[src/rtl/shift_pkg.sv]
// rtl/shift_pkg.sv - operation and state encodings for the universal shift register
package shift_pkg;

  localparam logic [2:0] OP_HOLD = 3'd0;
  localparam logic [2:0] OP_LOAD = 3'd1;
  localparam logic [2:0] OP_SHL  = 3'd2;
  localparam logic [2:0] OP_SHR  = 3'd3;
  localparam logic [2:0] OP_ROL  = 3'd4;
  localparam logic [2:0] OP_ROR  = 3'd5;
  localparam logic [2:0] OP_ASR  = 3'd6;

  typedef enum logic {
    IDLE  = 1'b0,
    BURST = 1'b1
  } state_t;

  function automatic logic is_shift_op(input logic [2:0] op);
    return (op >= OP_SHL) && (op <= OP_ASR);
  endfunction

endpackage

[src/rtl/shift_step.sv]
// rtl/shift_step.sv - combinational one-position shift/rotate/load step
module shift_step
  import shift_pkg::*;
#(
  parameter int WIDTH = 8
) (
  input  logic [WIDTH-1:0] i_q,
  input  logic [WIDTH-1:0] i_d,
  input  logic [2:0]       i_op,
  input  logic             i_sin,
  output logic [WIDTH-1:0] o_q,
  output logic             o_bit,
  output logic             o_moved
);

  always_comb begin
    o_q     = i_q;
    o_bit   = 1'b0;
    o_moved = 1'b0;
    case (i_op)
      OP_LOAD: o_q = i_d;
      OP_SHL: begin
        o_q     = {i_q[WIDTH-2:0], i_sin};
        o_bit   = i_q[WIDTH-1];
        o_moved = 1'b1;
      end
      OP_SHR: begin
        o_q     = {i_sin, i_q[WIDTH-1:1]};
        o_bit   = i_q[0];
        o_moved = 1'b1;
      end
      OP_ROL: begin
        o_q     = {i_q[WIDTH-2:0], i_q[WIDTH-1]};
        o_bit   = i_q[WIDTH-1];
        o_moved = 1'b1;
      end
      OP_ROR: begin
        o_q     = {i_q[0], i_q[WIDTH-1:1]};
        o_bit   = i_q[0];
        o_moved = 1'b1;
      end
      OP_ASR: begin
        o_q     = {i_q[WIDTH-1], i_q[WIDTH-1:1]};
        o_bit   = i_q[0];
        o_moved = 1'b1;
      end
      default: o_q = i_q;
    endcase
  end

endmodule

[src/rtl/univ_shift_reg.sv]
// rtl/univ_shift_reg.sv - universal register with single-step and counted burst modes
module univ_shift_reg
  import shift_pkg::*;
#(
  parameter int  WIDTH = 8,
  localparam int CW    = $clog2(WIDTH + 1)
) (
  input  logic             clk,
  input  logic             rst,
  input  logic             en,
  input  logic [2:0]       op,
  input  logic [WIDTH-1:0] d,
  input  logic             sin,
  input  logic             start,
  input  logic [CW-1:0]    shamt,
  output logic [WIDTH-1:0] q,
  output logic             sout,
  output logic             busy,
  output logic             done
);

  state_t           r_state;
  logic [CW-1:0]    r_cnt;
  logic [2:0]       r_op;
  logic [WIDTH-1:0] r_q;
  logic             r_sout;
  logic             r_done;

  state_t           w_state_nxt;
  logic [CW-1:0]    w_cnt_nxt;
  logic [2:0]       w_op_nxt;
  logic             w_done_nxt;
  logic             w_apply;
  logic [2:0]       w_step_op;
  logic [CW-1:0]    w_clamp;
  logic [WIDTH-1:0] w_step_q;
  logic             w_step_bit;
  logic             w_step_moved;

  assign w_clamp = (shamt > CW'(WIDTH)) ? CW'(WIDTH) : shamt;

  // One shifter serves both modes; only the operation source differs.
  shift_step #(.WIDTH(WIDTH)) u_step (
    .i_q     (r_q),
    .i_d     (d),
    .i_op    (w_step_op),
    .i_sin   (sin),
    .o_q     (w_step_q),
    .o_bit   (w_step_bit),
    .o_moved (w_step_moved)
  );

  always_comb begin
    w_state_nxt = r_state;
    w_cnt_nxt   = r_cnt;
    w_op_nxt    = r_op;
    w_done_nxt  = 1'b0;
    w_apply     = 1'b0;
    w_step_op   = op;
    if (en) begin
      case (r_state)
        IDLE: begin
          if (start) begin
            if (is_shift_op(op) && (w_clamp != '0)) begin
              w_op_nxt    = op;
              w_cnt_nxt   = w_clamp;
              w_state_nxt = BURST;
            end else begin
              // Zero-length shift bursts are a no-op; LOAD/HOLD run once.
              w_apply    = !is_shift_op(op);
              w_done_nxt = 1'b1;
            end
          end else begin
            w_apply = 1'b1;
          end
        end
        BURST: begin
          w_step_op = r_op;
          w_apply   = 1'b1;
          w_cnt_nxt = r_cnt - CW'(1);
          if (r_cnt == CW'(1)) begin
            w_state_nxt = IDLE;
            w_done_nxt  = 1'b1;
          end
        end
        default: w_state_nxt = IDLE;
      endcase
    end
  end

  always_ff @(posedge clk) begin
    if (rst) begin
      r_state <= IDLE;
      r_cnt   <= '0;
      r_op    <= OP_HOLD;
      r_q     <= '0;
      r_sout  <= 1'b0;
      r_done  <= 1'b0;
    end else begin
      r_state <= w_state_nxt;
      r_cnt   <= w_cnt_nxt;
      r_op    <= w_op_nxt;
      r_done  <= w_done_nxt;
      if (w_apply) begin
        r_q <= w_step_q;
        if (w_step_moved) r_sout <= w_step_bit;
      end
    end
  end

  assign q    = r_q;
  assign sout = r_sout;
  assign busy = (r_state == BURST);
  assign done = r_done;

endmodule

[config.mk]
export PLATFORM = ihp-sg13g2
export DESIGN_NAME = univ_shift_reg
export DESIGN_NICKNAME = d
export VERILOG_FILES = /design/src/rtl/shift_pkg.sv /design/src/rtl/shift_step.sv /design/src/rtl/univ_shift_reg.sv
export SDC_FILE = /design/constraint.sdc
export NUM_CORES = 1
export LEC_CHECK = 0
export BUFFER_PORTS_ARGS = -buffer_cell sg13g2_buf_2
export CELL_PAD_IN_SITES_DETAIL_PLACEMENT = 1
export CELL_PAD_IN_SITES_GLOBAL_PLACEMENT = 2
export CORE_UTILIZATION = 32
export CTS_CLUSTER_SIZE = 5
export DETAILED_ROUTE_END_ITERATION = 8
export PLACE_DENSITY = 0.89
export SYNTH_ARGS = -nofsm -noshare
export SYNTH_HDL_FRONTEND = slang
export SYNTH_SLANG_ARGS = --single-unit
export TNS_END_PERCENT = 1
[constraint.sdc]
create_clock -name clk -period 1 [get_ports clk]
set_input_delay 0.1 -clock clk [delete_from_list [all_inputs] [get_ports clk]]
set_output_delay 0.1 -clock clk [all_outputs]
set_load 0.01 [all_outputs]
# Word-level counts from Yosys, hierarchy flattened
# Index checks and enable logic that the tools add are counted.
word_totals:
  in_bits: 20
  wordCells: 59
  output_inout_bits: 11
  reg_bits: 18
op_classes:
  reduce_logical: 15
  n_mux: 21
  magnitude_cmp: 3
  n_bitwise: 3
  eq_ne: 9
  add_sub_neg: 1
ops:
  columns: ["cell", "count"]
  rows:
  - ["8-bit case mux with 6 select lines", 1]
  - ["4-bit 2-to-1 mux", 3]
  - ["1-bit 2-to-1 mux", 10]
  - ["3-bit equality test, second input constant", 3]
  - ["1-bit case mux with 2 select lines", 4]
  - ["4-bit case mux with 2 select lines", 1]
  - ["3-bit by 2-bit equality test with 1-bit output, second input constant", 2]
  - ["3-bit 2-to-1 mux", 2]
  - ["3-bit AND reduction", 2]
  - ["6-bit nonzero test", 1]
  - ["5-bit nonzero test", 1]
  - ["5-bit OR reduction", 1]
  - ["4-bit by 1-bit equality test with 1-bit output, second input constant", 1]
  - ["4-bit > comparator, second input constant", 1]
  - ["2-bit inequality test, second input constant", 2]
  - ["2-bit AND reduction", 2]
  - ["4-bit AND reduction", 1]
  - ["4-bit nonzero test", 1]
  - ["2-bit OR reduction", 2]
  - ["4-bit by 1-bit subtractor with 4-bit output, second input constant", 1]
  - ["3-bit by 1-bit equality test with 1-bit output, second input constant", 1]
  - ["3-bit by 2-bit greater-or-equal comparator with 1-bit output, second input constant", 1]
  - ["3-bit <= comparator, second input constant", 1]
  - ["1-bit NOT", 3]
  - ["3 further kinds", 4]

# Longest topological paths before layout
# Gate-level depths: netlist of run 1.
logic_depth:
  word_depth: 9
  ltp_mapped: 9
  mapped_depth_nobuf: 6

# Modules after synthesis
# Synthesis of run 1 repeated with hierarchy kept, for this count alone.
unflattened:
  hier_cells: 189
  hier_area_um2: 2763.3
by_module_without_submodules:
  columns: ["mod", "cells_each", "instances", "seq_area_each_um2", "area_each_um2"]
  rows:
  - ["univ_shift_reg", 120, 1, 881.8, 1921.4]
  - ["shift_step", 69, 1, 0.0, 841.9]

# Worst setup path after synthesis of run 1
# Ideal clock, no wire load.
synth_path:
  kind: "flip-flop to flip-flop"
  start: "register r_state, in the netlist busy"
  end: "register r_sout, in the netlist sout"
  setup_slack_ns: -0.092
  path_stages_with_launch: 8
  arrival_time_ns: 0.954
  n_path_buf: 1
  required_ns: 0.862
  synth_period_minus_slack_ns: 1.092
  setup_ns: 0.138
  path_cell_list: "dfrbpq_1 > nand2_2 > mux2_1 > buf_4 > nand2_1 > o21ai_1 > a221oi_1 > a221oi_1"
synth_between:
  elab_chain_len: 6
  elab_cells_between_ends: 16
  classes_between: "eq/ne: 5; mux: 6; bitwise: 1; reduce/logical: 4"
synth_rtl:
  columns: ["item", "line", "rtl"]
  rows:
  - ["start, declared", "univ_shift_reg.sv:22", "state_t r_state;"]
  - ["start signal, assigned", "univ_shift_reg.sv:100", "r_state <= w_state_nxt;"]
  - ["3-bit 2-to-1 mux", "univ_shift_reg.sv:61", "case (r_state)"]
  - ["3-bit 2-to-1 mux", "univ_shift_reg.sv:60", "if (en) begin"]
  - ["3-bit by 2-bit equality test with 1-bit output / 3-bit equality test (equally long branches)", "shift_step.sv:20", "case (i_op)"]
  - ["5-bit OR reduction (no line)", null, null]
  - ["1-bit 2-to-1 mux", "shift_step.sv:20", null]
  - ["2-bit AND reduction (no line)", null, null]
  - ["end signal, assigned", "univ_shift_reg.sv:106", "if (w_step_moved) r_sout <= w_step_bit;"]
  - ["end, declared", "univ_shift_reg.sv:26", "logic r_sout;"]
# Parallel ways exist; a longest one is shown, timed or not.
# A chain may end at the register's enable or synchronous reset.

# Final worst setup path of run 1
layout_path:
  start: "register r_state, in the netlist busy"
  end: "register r_q[5], in the netlist q[5]"
layout_between:
  elab_chain_len: 5
  elab_cells_between_ends: 14
  classes_between: "eq/ne: 6; mux: 5; bitwise: 1; reduce/logical: 2"
layout_rtl:
  columns: ["item", "line", "rtl"]
  rows:
  - ["3-bit 2-to-1 mux", "univ_shift_reg.sv:61", null]
  - ["3-bit 2-to-1 mux", "univ_shift_reg.sv:60", null]
  - ["3-bit by 1-bit equality test with 1-bit output, or another cell as far along", "shift_step.sv:20", null]
  - ["6-bit nonzero test (no line)", null, null]
  - ["2-bit AND reduction (no line)", null, null]
  - ["end signal, assigned", "univ_shift_reg.sv:105", "r_q <= w_step_q;"]
  - ["end, declared", "univ_shift_reg.sv:25", "logic [WIDTH-1:0] r_q;"]
# Parallel ways exist; a longest one is shown, timed or not.

==> results of run 1 <==
[stage by stage]
stage | instances | area, um2 | setup TNS, ns | util [%] | setup slack, ns
after detailed placement | 248 | 3050 | -1.58 | 39.7 | -0.165
final | 262 | 3310 | -1.15 | 43.1 | -0.155
after global placement | 248 | 3050 | -1.06 | 39.7 | -0.135
after CTS | 261 | 3250 | -0.884 | 42.3 | -0.121
after floorplan | 194 | 2670 | -0.288 | - | -0.0402
after global routing | 262 | 3310 | -2.10 | 43.1 | -0.239
[placed cells by master, fill, tap and decap left out, types with 3 or more instances in the layout]
cell	count
o21ai_1	20
buf_8	6
dfrbpq_2	3
inv_1	14
nand2_2	4
or2_1	3
a21oi_1	10
dfrbpq_1	15
nor2b_1	5
nor3_1	4
nand3_1	3
nand2b_1	7
nand2_1	15
xor2_1	5
and2_1	3
buf_4	6
a221oi_1	16
buf_1	31
a22oi_1	4
nor2_1	12
buf_2	37
tiehi	18
[critical path: stages, from the launching register on]
cell,delay (ns)
dfrbpq_2,0.22
and2_2,0.13
o21ai_1,0.10
buf_2,0.13
buf_8,0.08
a221oi_1,0.14
nor2_1,0.06
a221oi_1,0.16
[cell type report]
type,instances,area [um2]
tie,18,131
sequential,18,887
fill,594,4370
clock buffer,6,79.8
inverter,12,65.3
clock inverter,2,10.9
multi-input combinational,132,1430
timing repair buffer,74,709
[worst min path at each step]
stage	start	cells after the start	end	slack, ns
2_1_floorplan	op[0]	2	r_op[0]	0.21
3_3_place_gp	rst	2	q[6]	0.25
3_5_place_dp	rst	2	q[6]	0.26
4_1_cts	rst	2	q[6]	0.05
5_1_grt	rst	2	q[6]	0.05
6_report	rst	2	q[6]	0.05
[report_power, final]
part	switching [mW]	internal [mW]
combinational	0.217	0.201
clock	0.205	0.202
sequential	0.0296	1.04
[logic make-up after synthesis]
family	Yosys count	synth area share, %
AO/OA/AOI/OAI	53	23.0
other	1	0.287
flip-flops	18	34.9
AND/OR/NAND/NOR	69	24.2
buffers and inverters	26	10.3
multiplexers	5	4.45
XOR/XNOR	5	2.87
[flip-flops by register name, indices dropped and copies added, names as in the netlist]
name and flops:
q 8, sout 1, done 1, busy 1, r_op 3, r_cnt 4
[what timing repair did]
| item | in CTS | in global routing |
|---|---|---|
| cloned | 0 | 0 |
| pin swaps | 12 | 14 |
| setup buffers | 5 | 1 |
| gates resized for setup | 15 | 11 |
| setup endpoints to repair | 15 | 18 |
[metal layers]
layer	routed length, um	vias up
Metal3	2690	22
Metal1	-	796
Metal5	0	-
Metal2	3630	658
Metal4	127	0
==> flow_metrics.py, run 1 <==
metrics = {
    "pwr": {
        "max-vdd-ir-drop_uv": 3980,
        "power_density_nw_per_um2": 571,
        "p_leak_nw": 261,
        "power_mw": 1.89,
    },
    "setup_path": {
        "cp_max_fo": 5,
        "r2r-end": "q[5]",
        "worstRegToRegCells": 7,
        "rrSetupSlack_ns": -0.15,
        "cp-end-kind": "flip-flop",
        "critPathKind": "flip-flop to flip-flop",
        "worstPathArrival_ns": 1.21,
        "startpoint": "busy",
        "critPathLaunchType": "flip-flop",
        "crit_path_end": "q[5]",
        "regToRegStartpoint": "busy",
        "crit_required_ns": 1.05,
    },
    "global_route": {
        "grt_pass1_wl_um": 10200,
        "use_metal4_pct": 0,
        "grt_busiest_layer": "Metal2",
        "grt_overflow": 0,
        "grt_max_degree": 9,
        "grt_pass1_vias": 1574,
        "grt_use_metal3_pct": 8.69,
        "antenna_found_initial": 0,
        "grt.total_usage_pct": 5.85,
        "grtUsagemetal2_pct": 15.6,
    },
    "clocking": {
        "cts-root-buf": "buf_4",
        "clock_path_buffers": 2,
        "cts_hold_buf": 0,
        "path_clk_slew_ns": 0.05,
        "clock_latency_ns": 0.19,
        "htree_levels": 2,
        "cts_buffers": 5,
        "cts_sinks": 18,
        "cts_tree": "built",
    },
    "timing": {
        "relSlewSlack_pct": 92.5,
        "rsz0062_at_grt": "yes",
        "timing.hold.ws_ns": 0.0535,
        "fmax_mhz": 866,
        "tightest_slew_ns": 0.188,
        "fin_crit_ns": 1.15,
        "fanout_violations": 0,
        "finalWorstSetupSlack_ns": -0.155,
        "finClkSkew_ns": 0.00613,
        "slew_viol_final": 0,
        "finalSetupViolations": 9,
        "finalCritPeriodShare_pct": 115,
        "hold_violations": 0,
    },
    "synthesis": {
        "synth_area_per_cell_um2": 14.3,
        "syn_inst": 177,
        "ys_warn_count": 1,
        "ys_ff_latch": 18,
        "ys_seq_area_share_pct": 34.9,
        "ys.flop_type": "dfrbpq_1",
        "synth_area_um2": 2530,
        "yosysMostFrequentCell": "o21ai_1",
        "synthTopCellsByCount": "o21ai_1, dfrbpq_1, nand2_1",
        "synth_cell_type_count": 33,
        "synth_area_leader_cell": "dfrbpq_1",
        "synth_top_area_share_pct": 34.9,
        "ys_top_cells_by_area": "dfrbpq_1, a221oi_1, o21ai_1",
    },
    "detailed_routing": {
        "drcViolationCount": 0,
        "wirelength_um": 6440,
        "first_iter_violations": 134,
        "routed_via_density": 5.63,
        "ant_nets": 0,
        "vias": 1476,
        "firstDrtPassIters": 4,
        "wl_per_cell_um": 24.6,
    },
    "outcome": {
        "status": "finished, violations left",
        "violations": "negative setup slack",
    },
    "placement": {
        "io_buffer_count": 30,
        "dpl.hpwl_um": 4680,
        "routabilityCongestion": 0.495,
    },
    "floorplanning": {
        "die_height_um": 124,
        "die_w_um": 124,
        "rows": 23,
        "pin_count": 31,
        "core_area_um2": 7680,
        "tapCellCount": 0,
        "initial_core_util_pct": 32.9,
        "die-area_um2": 15400,
    },
    "layout": {
        "final_layout_size_suffix_gt1_share_pct": 25.2,
        "fin_nets": 281,
        "n_antenna_cell": 0,
        "area_growth_pct": 30.8,
    },
    "run": {
        "maxCapViolCount": 0,
    },
    "hold_path": {
        "hold_class": "primary input to flip-flop",
    },
}
Note: power is estimated with default switching activity, not from simulation.
==> run 2: changes to the inputs <==
- PLACE_DENSITY: 0.89 -> 0.79
==> run 2 against run 1 <==
  * The run still ends with negative setup slack unresolved
  * Register-to-register slack improved by 0.02 ns
  * Final cell count unchanged
  * Sequential power about the same
  * Maximum frequency increased by 1.6%
  * Clock power decreased by 5%
  * Power decreased by 1.2%
  * Critical path type unchanged
  * Critical endpoint is now q[4]
==> flow_metrics.py, run 2 (synthesis results as in run 1) <==
metrics = {
    "outcome": {
        "status": "finished, violations left",
        "violations": "negative setup slack",
    },
    "clocking": {
        "path_clk_slew_ns": 0.04,
        "cts_buffers": 5,
        "clock_latency_ns": 0.19,
        "cts_tree": "built",
        "cts_setup_buffers": 0,
        "htree_levels": 2,
        "cts-root-buf": "buf_4",
        "clock_path_buffers": 2,
        "cts_sinks": 18,
    },
    "pwr": {
        "p_clk_share_pct": 20.8,
        "p_sw_mw": 0.423,
        "power_mw": 1.87,
        "sw_frac_of_total_pct": 22.7,
        "combPwrFrac_pct": 22.2,
        "p_leak_nw": 258,
        "p_int_mw": 1.45,
        "seqPwrFrac_pct": 57.0,
        "power_density_nw_per_um2": 560,
        "max-vdd-ir-drop_uv": 4400,
    },
    "timing": {
        "rsz0062_at_grt": "yes",
        "tightest_slew_ns": 0.184,
        "finalSetupViolations": 9,
        "fanout_violations": 0,
        "fin_crit_ns": 1.14,
        "hold_violations": 0,
        "relSlewSlack_pct": 92.6,
        "finalCritPeriodShare_pct": 114,
        "slew_viol_final": 0,
        "finalWorstSetupSlack_ns": -0.137,
        "fmax_mhz": 880,
        "finClkSkew_ns": 0.00362,
    },
    "layout": {
        "fillCellCount": 599,
        "final_layout_size_suffix_gt1_share_pct": 24.8,
        "stdcell_count": 262,
        "layout_commonest_cell": "buf_2",
        "largest_register_ffs": 8,
        "final_cell_mix": "buf_2, buf_1, o21ai_1",
        "regArea_um2": 885,
        "area_growth_pct": 31.9,
        "n_antenna_cell": 0,
        "multi_input_area_um2": 1420,
        "fin_nets": 281,
    },
    "global_route": {
        "grt_pass1_vias": 1590,
        "grt.total_usage_pct": 5.59,
        "grt_max_degree": 9,
        "grt_overflow": 0,
        "grt_pass1_wl_um": 9770,
        "antenna_found_initial": 0,
    },
    "detailed_routing": {
        "ant_nets": 0,
        "drcViolationCount": 0,
        "top_layer": "Metal4",
        "routed-wl-metal3_um": 2390,
        "first_iter_violations": 63,
        "wirelength_um": 5900,
        "wl_metal4_um": 48,
        "firstDrtPassIters": 4,
        "wl_per_cell_um": 22.5,
        "wl_metal2_um": 3460,
        "vias": 1448,
        "routed_via_density": 5.53,
    },
    "setup_path": {
        "worstPathArrival_ns": 1.18,
        "critPathKind": "flip-flop to flip-flop",
        "cp_max_fo": 6,
        "critPathLaunchType": "flip-flop",
        "crit_required_ns": 1.05,
        "cp-end-kind": "flip-flop",
    },
    "placement": {
        "dpl.hpwl_um": 4880,
        "dp.cells": 254,
        "io_buffer_count": 30,
        "routabilityCongestion": 0.487,
    },
    "floorplanning": {
        "tapCellCount": 0,
        "die_height_um": 124,
        "core_area_um2": 7680,
        "die-area_um2": 15400,
        "rows": 23,
        "pin_count": 31,
        "initial_core_util_pct": 32.9,
        "die_w_um": 124,
    },
    "run": {
        "maxCapViolCount": 0,
    },
    "hold_path": {
        "hold_class": "primary input to flip-flop",
    },
}
-- run 2: final cells by class --
class / count / area share [%]
multi-input cells: 132 / 42.7
clock buffers: 6 / 2.39
repair buffers: 74 / 22.2
inverters: 12 / 1.96
flip-flops and latches: 18 / 26.5
tie cells: 18 / 3.92
clock inverters: 2 / 0.326
-- run 2: critical path, cell delays in order, from the launching register on --
cell and delay, ns:
dfrbpq_2 0.21, and2_2 0.11, o21ai_1 0.16, buf_8 0.14
buf_8 0.07, o21ai_1 0.05, nand2_1 0.05, o21ai_1 0.06
a221oi_1 0.15
-- run 2: worst paths after layout --
path | start | end | slack (ns) | depth (start not counted)
worst max-delay path | busy | q[4] | -0.14 | 8
worst min-delay path | rst | r_cnt[0] | 0.05 | 2
worst max register to register | busy | q[4] | -0.14 | 8
worst min register to register | sout | sout | 0.32 | 2
-- run 2: power groups by stage --
stage / Clock [mW] / Combinational (mW) / Sequential (mW)
after global placement: 0 / 0.383 / 1.08
after global routing: 0.440 / 0.461 / 1.07
final: 0.388 / 0.416 / 1.07
after detailed placement: 0 / 0.390 / 1.08
after floorplan: 0 / 0.249 / 1.08
after CTS: 0.407 / 0.399 / 1.06
-- run 2: metrics by stage --
| step | instance area [um2] | hold WS, ns | utilization [%] | TNS, ns | setup slack [ns] |
|---|---|---|---|---|---|
| 2_1_floorplan | 2670 | 0.206 | - | -0.288 | -0.0402 |
| 6_report | 3340 | 0.0518 | 43.5 | -0.997 | -0.137 |
| 3_5_place_dp | 3130 | 0.257 | 40.8 | -1.46 | -0.172 |
| 4_1_cts | 3250 | 0.0500 | 42.3 | -1.11 | -0.146 |
| 3_3_place_gp | 3130 | 0.257 | 40.8 | -1.14 | -0.121 |
| 5_1_grt | 3340 | 0.0476 | 43.5 | -1.89 | -0.224 |
-- run 2: timing repair --
item / 4_1_cts / 5_1_grt
gates cloned: 0 / 0
setup endpoints to repair: 14 / 18
resized for setup: 8 / 14
hold buffers: 0 / 0
pin swaps: 0 / 5
-- run 2: metal layers --
layer   vias to the layer above  GRT usage (%)
Metal5                        -              0
Metal4                        0              0
Metal3                        9           8.21
Metal2                      644           15.1
Metal1                      795              -
==> run 3: changes to the inputs <==
- CTS_BUF_LIST: unset -> sg13g2_buf_4 sg13g2_buf_8
==> run 3 against run 2 <==
  * The flow still finishes with violations (negative setup slack)
  * Sequential cell count is the same
  * Clock power is 2% lower
  * Power down 0.43%
  * Sequential share of layout area unchanged
  * Via count decreased by 0.28%
  * Count of clock-buffer cells in the layout is 1 lower
  * Utilization is the same
  * Critical endpoint unchanged
  * Clock skew barely moved
  * Setup slack better by 0.0080 ns
  * Die area stayed put
==> flow_metrics.py, run 3 (synthesis results as in run 1) <==
metrics = {
    "outcome": {
        "status": "finished, violations left",
        "violations": "negative setup slack",
    },
    "global_route": {
        "grt_pass1_vias": 1592,
        "grt.total_usage_pct": 5.59,
        "antenna_found_initial": 0,
        "grt_overflow": 0,
        "grt_max_degree": 9,
        "grt_pass1_wl_um": 9770,
    },
    "clocking": {
        "path_clk_slew_ns": 0.04,
        "clock_latency_ns": 0.19,
        "cts_hold_buf": 0,
        "htree_levels": 2,
        "cts-root-buf": "buf_4",
        "clock_path_buffers": 2,
        "cts_tree": "built",
        "cts_setup_buffers": 0,
        "cts_sinks": 18,
        "cts_buffers": 5,
    },
    "setup_path": {
        "worstPathArrival_ns": 1.17,
        "crit_chain": "nand2_2 > mux2_2 > nand2b_1 > a21o_2 > a221oi_1",
        "cp_max_fo": 7,
        "critPathLaunchType": "flip-flop",
        "cpPeakStageDelay_ns": 0.21,
        "critPathSlowestCell": "dfrbpq_2",
        "crit_required_ns": 1.04,
        "cp_top_family": "compound AO/OA/AOI/OAI gates",
        "critPathKind": "flip-flop to flip-flop",
        "path_buf_inv": 0,
        "regToRegStartpoint": "busy",
        "cp-end-kind": "flip-flop",
        "startpoint": "busy",
    },
    "detailed_routing": {
        "first_iter_violations": 55,
        "firstDrtPassIters": 4,
        "routed_via_density": 5.51,
        "wirelength_um": 5900,
        "ant_nets": 0,
        "wl_metal4_um": 76,
        "routed-wl-metal3_um": 2390,
        "vias": 1444,
        "drcViolationCount": 0,
        "wl_metal2_um": 3430,
        "wl_per_cell_um": 22.5,
    },
    "floorplanning": {
        "initial_core_util_pct": 32.9,
        "core_area_um2": 7680,
        "rows": 23,
        "die_height_um": 124,
        "tapCellCount": 0,
        "die_w_um": 124,
        "pin_count": 31,
        "die-area_um2": 15400,
    },
    "run": {
        "maxCapViolCount": 0,
    },
    "timing": {
        "fmax_mhz": 886,
        "finalCritPeriodShare_pct": 113,
        "hold_violations": 0,
        "timing.hold.ws_ns": 0.0526,
        "finalWorstSetupSlack_ns": -0.129,
        "slew_viol_final": 0,
        "rsz0062_at_grt": "yes",
        "tightest_slew_ns": 0.180,
        "fin_crit_ns": 1.13,
        "finClkSkew_ns": 0.00364,
        "relSlewSlack_pct": 92.8,
        "finalSetupViolations": 9,
        "fanout_violations": 0,
    },
    "pwr": {
        "power_density_nw_per_um2": 558,
        "p_leak_nw": 258,
        "max-vdd-ir-drop_uv": 4400,
        "power_mw": 1.86,
    },
    "hold_path": {
        "min_from": "rst",
        "hold_class": "primary input to flip-flop",
    },
    "layout": {
        "layout_commonest_cell": "buf_2",
        "largest_register_ffs": 8,
        "n_antenna_cell": 0,
        "final_core_util_pct": 43.5,
        "fin_nets": 281,
        "area_growth_pct": 31.9,
        "final_cell_mix": "buf_2, buf_1, o21ai_1",
        "final_layout_size_suffix_gt1_share_pct": 25.2,
        "fillCellCount": 599,
    },
    "placement": {
        "dpl.hpwl_um": 4880,
        "io_buffer_count": 30,
        "pre_cts_ws_ns": -0.172,
        "routabilityCongestion": 0.487,
    },
}
==> run 3: cell count changes in the layout (fill, tap and decap cells not counted) <==
cell	previous run	this run
buf_1	30	28
inv_1	14	15
buf_2	36	37
==> run 3: worst register-to-register path: cells and delay by family (launching register included) <==
family           cells  stage delay, ns
AO/OA/AOI/OAI        2            0.37
flip-flops           1            0.21
multiplexers         1            0.20
AND/OR/NAND/NOR      2            0.19
==> run 3: through the flow <==
step / setup TNS, ns / instance area [um2] / instances
2_1_floorplan: -0.288 / 2670 / 194
3_3_place_gp: -1.14 / 3130 / 254
3_5_place_dp: -1.46 / 3130 / 254
4_1_cts: -1.10 / 3250 / 262
5_1_grt: -1.87 / 3340 / 262
6_report: -0.986 / 3340 / 262
==> run 3: final timing paths <==
path	to	slack, ns	depth (start not counted)
hold / removal	r_cnt[0]	0.05	2
setup / recovery	q[4]	-0.13	5
hold reg to reg	sout	0.32	2
setup reg to reg	q[4]	-0.13	5
==> run 3: cell type report <==
class / instances / area (um2) / share of cell area, %
inverters: 12 / 65.3 / 1.96
clock inverters: 3 / 16.3 / 0.489
flip-flops and latches: 18 / 885 / 26.5
clock buffers: 5 / 72.6 / 2.18
multi-input cells: 132 / 1420 / 42.7
tie cells: 18 / 131 / 3.92
repair buffers: 74 / 742 / 22.2
==> run 3: timing repair <==
action,4_1_cts,5_1_grt
pin swaps,1,5
gates resized for setup,9,14
setup endpoints to repair,14,18
==> run 3: where the power goes <==
part	switching [mW]	internal, mW
sequential	0.0296	1.04
clock	0.186	0.193
combinational	0.208	0.208
total	0.423	1.44
==> run 3: routing by layer <==
layer   up-vias  share of wire, %  GRT usage [%]
Metal5        -                 0              0
Metal4        0               1.3              0
Metal3       11                40           8.21
Metal2      637                58           15.1
Metal1      796                 -              -
